==> src/rtl/dmem_access_ctrl.sv <==
// dmem_access_ctrl: initiator side of the data-memory port with address range checking
// Ports:
//   clk, rst                      clock, synchronous active-high reset
//   req_valid/req_ready           request handshake; req_we 1=store, req_addr word address, req_wdata store data
//   rsp_valid/rsp_ready           response handshake; rsp_rdata load data, rsp_err out-of-range / verify error
//   Addr, WriDat, WE2             memory address, write data, one-cycle write enable
//   ReaDat                        memory read data, combinational from Addr
// Optional macro DMEM_WRITE_VERIFY_EN adds a VERIFY cycle that reads back each store and flags a mismatch.
module dmem_access_ctrl #(
    parameter int AWIDTH  = 32,
    parameter int ALENGTH = 128
) (
    input  logic              clk,
    input  logic              rst,
    input  logic              req_valid,
    output logic              req_ready,
    input  logic              req_we,
    input  logic [AWIDTH-1:0] req_addr,
    input  logic [AWIDTH-1:0] req_wdata,
    output logic              rsp_valid,
    input  logic              rsp_ready,
    output logic [AWIDTH-1:0] rsp_rdata,
    output logic              rsp_err,
    output logic [AWIDTH-1:0] Addr,
    output logic [AWIDTH-1:0] WriDat,
    output logic              WE2,
    input  logic [AWIDTH-1:0] ReaDat
);
`ifdef DMEM_WRITE_VERIFY_EN
    typedef enum logic [1:0] {IDLE, ACCESS, VERIFY, RESP} state_t;
`else
    typedef enum logic [1:0] {IDLE, ACCESS, RESP} state_t;
`endif
    state_t state;
    logic in_range;
    assign in_range = req_addr < AWIDTH'(ALENGTH);
    // Addr/WriDat double as the latched request; WE2 doubles as the latched store flag during ACCESS.
    always_ff @(posedge clk) begin
        if (rst) begin
            state     <= IDLE;
            req_ready <= 1'b1;
            rsp_valid <= 1'b0;
            rsp_rdata <= '0;
            rsp_err   <= 1'b0;
            Addr      <= '0;
            WriDat    <= '0;
            WE2       <= 1'b0;
        end else begin
            case (state)
                IDLE: if (req_valid && req_ready) begin
                    req_ready <= 1'b0;
                    if (in_range) begin
                        state  <= ACCESS;
                        Addr   <= req_addr;
                        WriDat <= req_wdata;
                        WE2    <= req_we;
                    end else begin
                        state     <= RESP;
                        rsp_valid <= 1'b1;
                        rsp_err   <= 1'b1;
                        rsp_rdata <= '0;
                    end
                end
                ACCESS: begin
                    WE2       <= 1'b0;
                    rsp_rdata <= WE2 ? '0 : ReaDat;
                    rsp_err   <= 1'b0;
`ifdef DMEM_WRITE_VERIFY_EN
                    if (WE2) begin
                        state <= VERIFY;
                    end else begin
                        state     <= RESP;
                        rsp_valid <= 1'b1;
                    end
`else
                    state     <= RESP;
                    rsp_valid <= 1'b1;
`endif
                end
`ifdef DMEM_WRITE_VERIFY_EN
                VERIFY: begin
                    rsp_err   <= ReaDat != WriDat;
                    state     <= RESP;
                    rsp_valid <= 1'b1;
                end
`endif
                RESP: if (rsp_ready) begin
                    state     <= IDLE;
                    rsp_valid <= 1'b0;
                    req_ready <= 1'b1;
                end
                default: state <= IDLE;
            endcase
        end
    end
endmodule

==> config.mk <==
export PLATFORM = ihp-sg13g2
export DESIGN_NAME = dmem_access_ctrl
export DESIGN_NICKNAME = d
export VERILOG_FILES = /design/src/rtl/dmem_access_ctrl.sv
export SDC_FILE = /design/constraint.sdc
export NUM_CORES = 1
export LEC_CHECK = 0
export BUFFER_PORTS_ARGS = -buffer_cell sg13g2_buf_4
export CORE_ASPECT_RATIO = 0.5
export CORE_MARGIN = 25
export CORE_UTILIZATION = 52
export CTS_CLUSTER_DIAMETER = 40
export DETAILED_ROUTE_END_ITERATION = 10
export PLACE_DENSITY = 0.87
export SLEW_MARGIN = 20
export SYNTH_ARGS = -nofsm -noshare
export SYNTH_HDL_FRONTEND = slang
export SYNTH_SLANG_ARGS = --single-unit
==> constraint.sdc <==
create_clock -name clk -period 2 [get_ports clk]
set_clock_uncertainty 0.05 [all_clocks]
set_input_delay 0 -clock clk [delete_from_list [all_inputs] [get_ports clk]]
set_output_delay 0 -clock clk [all_outputs]
set_load 0.05 [all_outputs]
# Yosys cells after proc, flatten, opt, wreduce, memory -nomap -nowiden
# Cells that the tools add are included.
# W data, S select, Z words.
# totals
ff_bits,102
latch_bits,0
ramBits,0
romBits,0
out_inout_bits,100
wordCells,45
memories,0
# op_classes
addsub,0
mul,0
div,0
order_cmp,1
eq_ne,6
n_shift,0
n_mux,19
bitwise,0
n_reduce_logical,11
# op_table
cell,n
$mux W32,3
$pmux W32 S2,1
$lt A32 B8 Y1 const B,1
$reduce_and A3 Y1,4
$ne A2 B2 Y1 const B,4
$mux W1,7
$mux W2,3
$pmux W1 S2,3
$pmux W2 S3,1
$reduce_and A4 Y1,1
$reduce_bool A2 Y1,2
$pmux W1 S3,1
$reduce_bool A3 Y1,1
$eq A2 B1 Y1 const B,1
$eq A2 B2 Y1 const B,1
$logic_not A2 Y1,1
$reduce_and A2 Y1,1
$logic_and A1 B1 Y1,1

# Longest topological paths before layout
# Gate-level depths: netlist (run 1).
# depth
depth_word,4
depth_mapped,8

# Worst setup path before layout (run 1)
# Ideal clock, no wire load.
# synth_path
kind,register to register
start,reg req_ready
end,reg Addr[0]
arrival_ns,1.183
path_slack_ns,0.641
stages_incl_launch_ff,7
n_path_buf,2
synth_period_minus_slack_ns,1.359
cell_sequence,dfrbpq_1 -> nand3b_1 -> nor4_2 -> buf_2 -> buf_8 -> nand3_1 -> a21oi_1
# synth_between
elab_chain_len,2
# synth_lines
element,line,text
"start, declared",16,"output logic req_ready,"
"start signal, assigned",41,req_ready <= 1'b1;
"start signal, assigned",51,req_ready <= 1'b0;
"start signal, assigned",90,req_ready <= 1'b1;
$logic_and A1 B1 Y1,50,IDLE: if (req_valid && req_ready) begin
$reduce_and A3 Y1 (no source line),-,
"end signal, assigned",54,Addr <= req_addr;
"end, declared",24,"output logic [AWIDTH-1:0] Addr,"
# No other way between the ends.
# A chain may end at the register's enable or synchronous reset.

# Worst setup path after layout (run 1)
# layout_path
start,reg state[1]
end,reg Addr[0]
# layout_between
elab_chain_len,2
# layout_lines
element,line,text
"start, declared",34,state_t state;
"start signal, assigned",40,state <= IDLE;
"start signal, assigned",53,state <= ACCESS;
"start signal, assigned",58,state <= RESP;
$logic_not A2 Y1,49,case (state)
$reduce_and A3 Y1 (no source line),-,
# No other way between the ends.

==> impl_summary.txt, run 1 <==
----------------------------------------------------
[Outcome]
  Result of the run ... complete, but fails checks
  Violations in the final reports ... max-fanout violations

[Floorplanning]
  Starting utilization of the core area ... 54.4%
  Die H ... between 100 and 150 um
  Total number of tap cells ... 0
  Area enclosed by the die boundary ... just over 0.03 mm2
  Placement row count ... 22
  I/O Pins ... 201
  Floorplan core area ... 0.0144 mm2
  Width of the chip ... about 220 um

[Clock tree]
  Clock root buffer master ... buf_8
  Clock input transition at the sequential cells of the worst setup and hold paths ... around 30 ps
  Htree depth ... 4
  Clock buffer depth ... 2
  TritonCTS sink count ... a little over 100
  Post-CTS Resized ... 0
  Count of buffers added by post-CTS timing repair for setup ... 0
  CTS Buf Count ... 17
  TritonCTS clock tree ... built
  Insertion delay of the later-clocked pin in the worst-skew pair ... 300 ps

[Detailed routing]
  WL final ... 31500 um
  Metal4 Wirelength ... 3290 um
  Remaining DRCs ... 0
  Violation count after the first detailed-routing iteration ... 629
  Post-detailed-route wirelength per cell ... 37.4 um
  Mean number of vias per cell ... around 6.4
  Vias post-DR ... 5373
  Metal2 layer wirelength in the final routing ... 17200 um
  Detailed-router iteration count before antenna repair ... 5
  Wire length on Metal3 ... between 10000 and 15000 um
  Routed Antenna Nets ... 0

[Global routing]
  Total routing usage reported by global routing ... between 10% and 20%
  Global-route wire length before repair ... 44700 um
  Via count of the first global-routing pass ... 5184
  Pin count of the biggest net entering global routing ... 17
  Total grt overflow ... 0
  Number of antenna violations at the first check in global routing ... 0

[Yosys]
  Part of the Yosys area used for sequential elements ... 63.9%
  Yosys warning total ... 1
  Unique masters post-synth ... 25
  Netlist area before placement ... just under 0.008 mm2
  Per-instance average area after synthesis ... 18.5 um2
  Cells after Synth ... 423
  Synthesized flop and latch total ... 102

[Setup path]
  Cells along the critical path ... nand3b_1 -> nor4_2 -> buf_2 -> buf_1 -> nand3_1 -> a21oi_1
  Crit path kind ... flip-flop to flip-flop
  Worst path slowest cell ... nor4_2
  Category of the worst setup path launch point ... flip-flop
  Data arrival time of the critical path ... 2050 ps
  Worst-path maximum fanout ... 8
  Endpoint class of the critical path ... flip-flop
  Data required time of the critical path ... approximately 2100 ps
  Delay of the slowest critical-path stage ... 440 ps

[Min path]
  Kind of path behind the tightest hold check ... input port to flip-flop

[Layout]
  Highest-count cells in the layout ignoring fill and taps ... 201 x buf_4, 102 x dfrbpq_1, 102 x tiehi
  Commonest non-fill, non-tap cell in the layout ... buf_4
  Share of final-layout standard cells stronger than drive strength 1 ... 26.5%
  Total Nets Final ... 936
  Fill cell count ... 240
  Synth-to-layout area growth ... 74.1%
  Number of diodes added for antenna fixing ... 0

[Pwr]
  Switching component of the power ... 803 uW
  Switching part of the total power ... 16.1%
  Flop pwr share ... 55.7%
  Clock group share of total power ... 37.6%
  Power per Cell Area ... between 300 and 400 mW/mm2
  Max rail drop VDD ... 0.00487 V
  Standby leakage power ... 226 nW
  Combinational Power Share ... 6.6%
  Internal Pwr Total ... between 4 and 5 mW

[Placement]
  Number of input and output port buffers inserted ... 200
  GPL Wtd Cong ... around 0.56
  Detailed placement HPWL ... 18100 um

[Timing]
  Max-fanout violation count ... 1
  Setup TNS ... 0 ps
  Final worst path period need ... 1950 ps
  Fmax ... 0.513 GHz
  Pins over their slew limit ... 0
  Headroom to the max-slew limit ... around three quarters
  Final setup violation count ... 0
  Post-route clock period utilization ... between 90% and 100%
  Worst Tran Pin Value ... ~660 ps
  RSZ-0062 raised after global routing ... false
  Final number of hold-violating endpoints ... 0
  Hold Worst Slack ... 48.8 ps

[Job]
  Maximum Capacitance Violations ... 0

----------------------------------------------------
logic make-up after synthesis:
kind of cell | after synthesis | synth area share, %
AND/OR/NAND/NOR | 156 | 17.4
other | 1 | 0.0928
buffers and inverters | 41 | 4.18
AO/OA/AOI/OAI | 123 | 14.5
flip-flops | 102 | 63.9
cell usage after synthesis:
cell | number | area share [%]
buf_4 | 2 | 0.37
nand4_1 | 2 | 0.28
buf_2 | 2 | 0.23
nor3_1 | 3 | 0.35
o21ai_1 | 74 | 8.6
a21oi_2 | 1 | 0.19
or4_1 | 5 | 0.93
a221oi_1 | 1 | 0.19
nor4_1 | 4 | 0.56
dfrbpq_1 | 102 | 64
inv_1 | 3 | 0.21
nand3b_1 | 2 | 0.32
tiehi | 1 | 0.093
or3_1 | 2 | 0.32
and4_1 | 1 | 0.19
buf_8 | 1 | 0.30
nand2b_1 | 1 | 0.12
buf_1 | 33 | 3.1
and2_1 | 25 | 2.9
nor4_2 | 1 | 0.28
nand3_1 | 40 | 4.6
nand2_1 | 68 | 6.3
a21o_1 | 1 | 0.16
nor2_1 | 2 | 0.19
a21oi_1 | 46 | 5.3
timing repair:
item	CTS	global route
endpoints found under the setup margin	0	1
endpoints found under the hold margin	77	0
hold buffers	78	0
stage by stage:
| step | instance area [um2] | power, mW | instances | setup slack (ps) | util [%] |
|---|---|---|---|---|---|
| floorplan | 8550 | 2.86 | 524 | 641 | - |
| global placement | 11500 | 3.00 | 738 | 522 | 80.3 |
| detailed placement | 11500 | 3.00 | 738 | 426 | 80.3 |
| CTS | 13600 | 4.90 | 843 | 416 | 94.7 |
| global route | 13600 | 5.06 | 843 | 16.0 | 94.7 |
| finish | 13600 | 4.97 | 843 | 51.6 | 94.7 |
sequential cells by signal (all words and copies together) (netlist names):
signal,count
req_ready,1
rsp_err,1
rsp_rdata,32
Addr,32
state,2
rsp_valid,1
WriDat,32
WE2,1
area by class of cell:
cell class	instances	area [um2]	share of cell area, %
multi-input combinational	279	2490	18.3
sequential	102	5000	36.7
timing repair buffer	330	4570	33.5
clock buffer	17	749	5.50
inverter	3	16.3	0.120
tie	102	740	5.44
clock inverter	10	54.4	0.400
final timing paths:
path,startpoint,end,slack [ps],depth (start not counted)
setup / recovery,state[1],Addr[0],50,6
setup reg to reg,state[1],Addr[0],50,6
hold / removal,req_addr[16],state[0],50,4
hold reg to reg,Addr[13],Addr[13],220,1
routing by layer:
metal / GRT usage [%] / vias to the layer above / share of wire (%)
Metal1: - / 2280 / -
Metal2: 38.9 / 2637 / 55
Metal3: 16.4 / 442 / 35
Metal4: 2.17 / 14 / 10
Metal5: 0 / - / 0.31
critical path, delay by kind of cell, from the launching register on:
kind                   cells  cell delay (ps)
AND/OR/NAND/NOR            3              910
buffers and inverters      2              430
flip-flops                 1              250
AO/OA/AOI/OAI              1              160
power by group through the flow:
stage / logic [mW] / clock network (mW) / registers, mW
2_1_floorplan: 0.0582 / 0 / 2.81
5_1_grt: 0.346 / 1.94 / 2.77
6_report: 0.331 / 1.87 / 2.77
3_3_place_gp: 0.198 / 0 / 2.80
4_1_cts: 0.302 / 1.82 / 2.77
3_5_place_dp: 0.201 / 0 / 2.80
Power figures use the tool's default switching activity.
==> inputs of run 2 (changes only) <==
Settings changed: RECOVER_POWER from default to 25.
==> impl_summary.txt, run 2 (synthesis gave the netlist of run 1 again) <==
----------------------------------------------------
[Detailed routing]
  Metal4 Wirelength ... 3320 um (+0.73%)
  Mean number of vias per cell ... 6.37 (about the same)
  Detailed-router iteration count before antenna repair ... 5 (unchanged)
  Wire length on Metal3 ... 11000 um (+0.57%)
  Post-detailed-route wirelength per cell ... 37.4 um (about the same)
  Violation count after the first detailed-routing iteration ... 611 (-2.9%)
  Remaining DRCs ... 0 (unchanged)
  WL final ... 31500 um (about the same)
  Metal2 layer wirelength in the final routing ... 17200 um (about the same)
  Routed Antenna Nets ... 0 (unchanged)
  Vias post-DR ... 5370 (-0.056%)

[Clock tree]
  TritonCTS clock tree ... built
  Insertion delay of the later-clocked pin in the worst-skew pair ... 300 ps (about the same)
  Clock buffer depth ... 2 (unchanged)
  Clock input transition at the sequential cells of the worst setup and hold paths ... 30 ps (about the same)
  Post-CTS Resized ... 0 (unchanged)
  CTS Buf Count ... 17 (unchanged)
  Htree depth ... 4 (unchanged)
  Clock root buffer master ... buf_8
  TritonCTS sink count ... 102 (unchanged)

[Timing]
  Fmax ... 0.509 GHz (-0.89%)
  Pins over their slew limit ... 0 (unchanged)
  Final number of hold-violating endpoints ... 0 (unchanged)
  Hold Worst Slack ... 52.2 ps (+3.42 ps)
  Final setup violation count ... 0 (unchanged)
  Setup TNS ... 0 ps (unchanged)
  Final worst path period need ... 1970 ps (+17.5 ps)
  Worst Tran Pin Value ... 631 ps (-27.8 ps)
  RSZ-0062 raised after global routing ... false
  Post-route clock period utilization ... 98.3% (+0.87 points)
  Max-fanout violation count ... 1 (unchanged)
  Headroom to the max-slew limit ... 74.8% (+1.1 points)

[Floorplanning]
  Die H ... 137 um (unchanged)
  Width of the chip ... 223 um (unchanged)
  Total number of tap cells ... 0 (unchanged)
  Starting utilization of the core area ... 54.4% (unchanged)
  Placement row count ... 22 (unchanged)
  Area enclosed by the die boundary ... 0.0305 mm2 (unchanged)
  Floorplan core area ... 0.0144 mm2 (unchanged)
  I/O Pins ... 201 (unchanged)

[Setup path]
  Data required time of the critical path ... 2100 ps (about the same)
  Crit path buffers/inverters ... 2 (unchanged)
  Data arrival time of the critical path ... 2070 ps (+20 ps)
  Worst path slowest cell ... nor4_2
  Top Family by Delay on Critical Path ... simple AND/OR/NAND/NOR gates
  Category of the worst setup path launch point ... flip-flop
  Crit path kind ... flip-flop to flip-flop
  Worst-path maximum fanout ... 8 (unchanged)
  Cells along the critical path ... nand3b_1 -> nor4_2 -> buf_2 -> buf_1 -> nand3_1 -> a21oi_1
  Endpoint class of the critical path ... flip-flop
  Delay of the slowest critical-path stage ... 450 ps (about the same)

[Global routing]
  Via count of the first global-routing pass ... 5184 (unchanged)
  Pin count of the biggest net entering global routing ... 17 (unchanged)
  Global-route wire length before repair ... 44700 um (unchanged)
  Total routing usage reported by global routing ... 13.5% (unchanged)
  Number of antenna violations at the first check in global routing ... 0 (unchanged)
  Total grt overflow ... 0 (unchanged)

[Pwr]
  Power per Cell Area ... 375 mW/mm2 (+2.7%)
  Max rail drop VDD ... 0.00504 V (+3.5%)
  Standby leakage power ... 233 nW (+3.3%)
  Sum of internal, switching and leakage power ... 4.97 mW (about the same)

[Layout]
  Final Util ... 92.2% (-2.5 points)
  Total Nets Final ... 936 (unchanged)
  Number of diodes added for antenna fixing ... 0 (unchanged)
  Summed area of non-filler cells in the final layout ... 0.0133 mm2 (-2.7%)
  Share of final-layout standard cells stronger than drive strength 1 ... 20.5% (-5.9 points)
  Synth-to-layout area growth ... 69.4%
  Commonest non-fill, non-tap cell in the layout ... buf_4
  Highest-count cells in the layout ignoring fill and taps ... 151 x buf_4, 102 x dfrbpq_1, 102 x tiehi
  Biggest registers after layout ... Addr (32), WriDat (32), rsp_rdata (32)

[Placement]
  Number of input and output port buffers inserted ... 200 (unchanged)
  GPL Wtd Cong ... 0.563 (unchanged)
  Cell area after placement ... 0.0115 mm2 (unchanged)
  Detailed placement HPWL ... 18100 um (unchanged)

[Job]
  Maximum Capacitance Violations ... 0 (unchanged)

[Min path]
  Kind of path behind the tightest hold check ... input port to flip-flop

[Outcome]
  Result of the run ... complete, but fails checks
  Violations in the final reports ... max-fanout violations

----------------------------------------------------
==> run 2: repair_timing <==
action / CTS / global route
setup buffers: 0 / 0
hold buffers: 78 / 0
setup endpoints to repair: 0 / 1
endpoints found under the hold margin: 77 / 0
==> run 2: report_power, final <==
group          total (mW)  internal (mW)  switching, mW
clock                1.87           1.21          0.657
sequential           2.77           2.77        0.00558
combinational       0.329          0.190          0.139
total                4.97           4.17          0.802
==> run 2: worst paths after layout <==
path	start	endpoint	slack (ps)	cells after the start
worst max-delay path	state[1]	Addr[0]	30	6
worst min-delay path	req_addr[16]	state[0]	50	4
worst max register to register	state[1]	Addr[0]	30	6
worst min register to register	Addr[30]	Addr[30]	220	1
==> run 2: stage by stage <==
stage          instances  setup slack (ps)
2_1_floorplan        524               641
3_3_place_gp         738               522
3_5_place_dp         738               426
4_1_cts              843               416
5_1_grt              843              16.0
6_report             843              34.2
==> run 2: routing by layer <==
metal   vias to the layer above  global-route usage, %  part of all wire [%]
Metal1                     2280                      -                     -
Metal4                        8                   2.17                    11
Metal3                      442                   16.4                    35
Metal5                        -                      0                 0.051
Metal2                     2640                   38.9                    54
==> run 2: cell type report <==
| type | count | area (um2) |
|---|---|---|
| Clock buffer | 17 | 749 |
| Fill cell | 284 | 1120 |
| Timing Repair Buffer | 330 | 4200 |
| Tie cell | 102 | 740 |
| Clock inverter | 10 | 54.4 |
| Inverter | 3 | 16.3 |
| Multi-Input combinational cell | 279 | 2490 |
| Sequential cell | 102 | 5000 |
==> run 2: worst reg2reg max path, delay by kind of cell (launching register included) <==
kind	cells	stage delay, ps
and+or+nand+nor	3	920
buffers and inverters	2	440
DFF	1	250
AOI/OAI and AO/OA	1	160
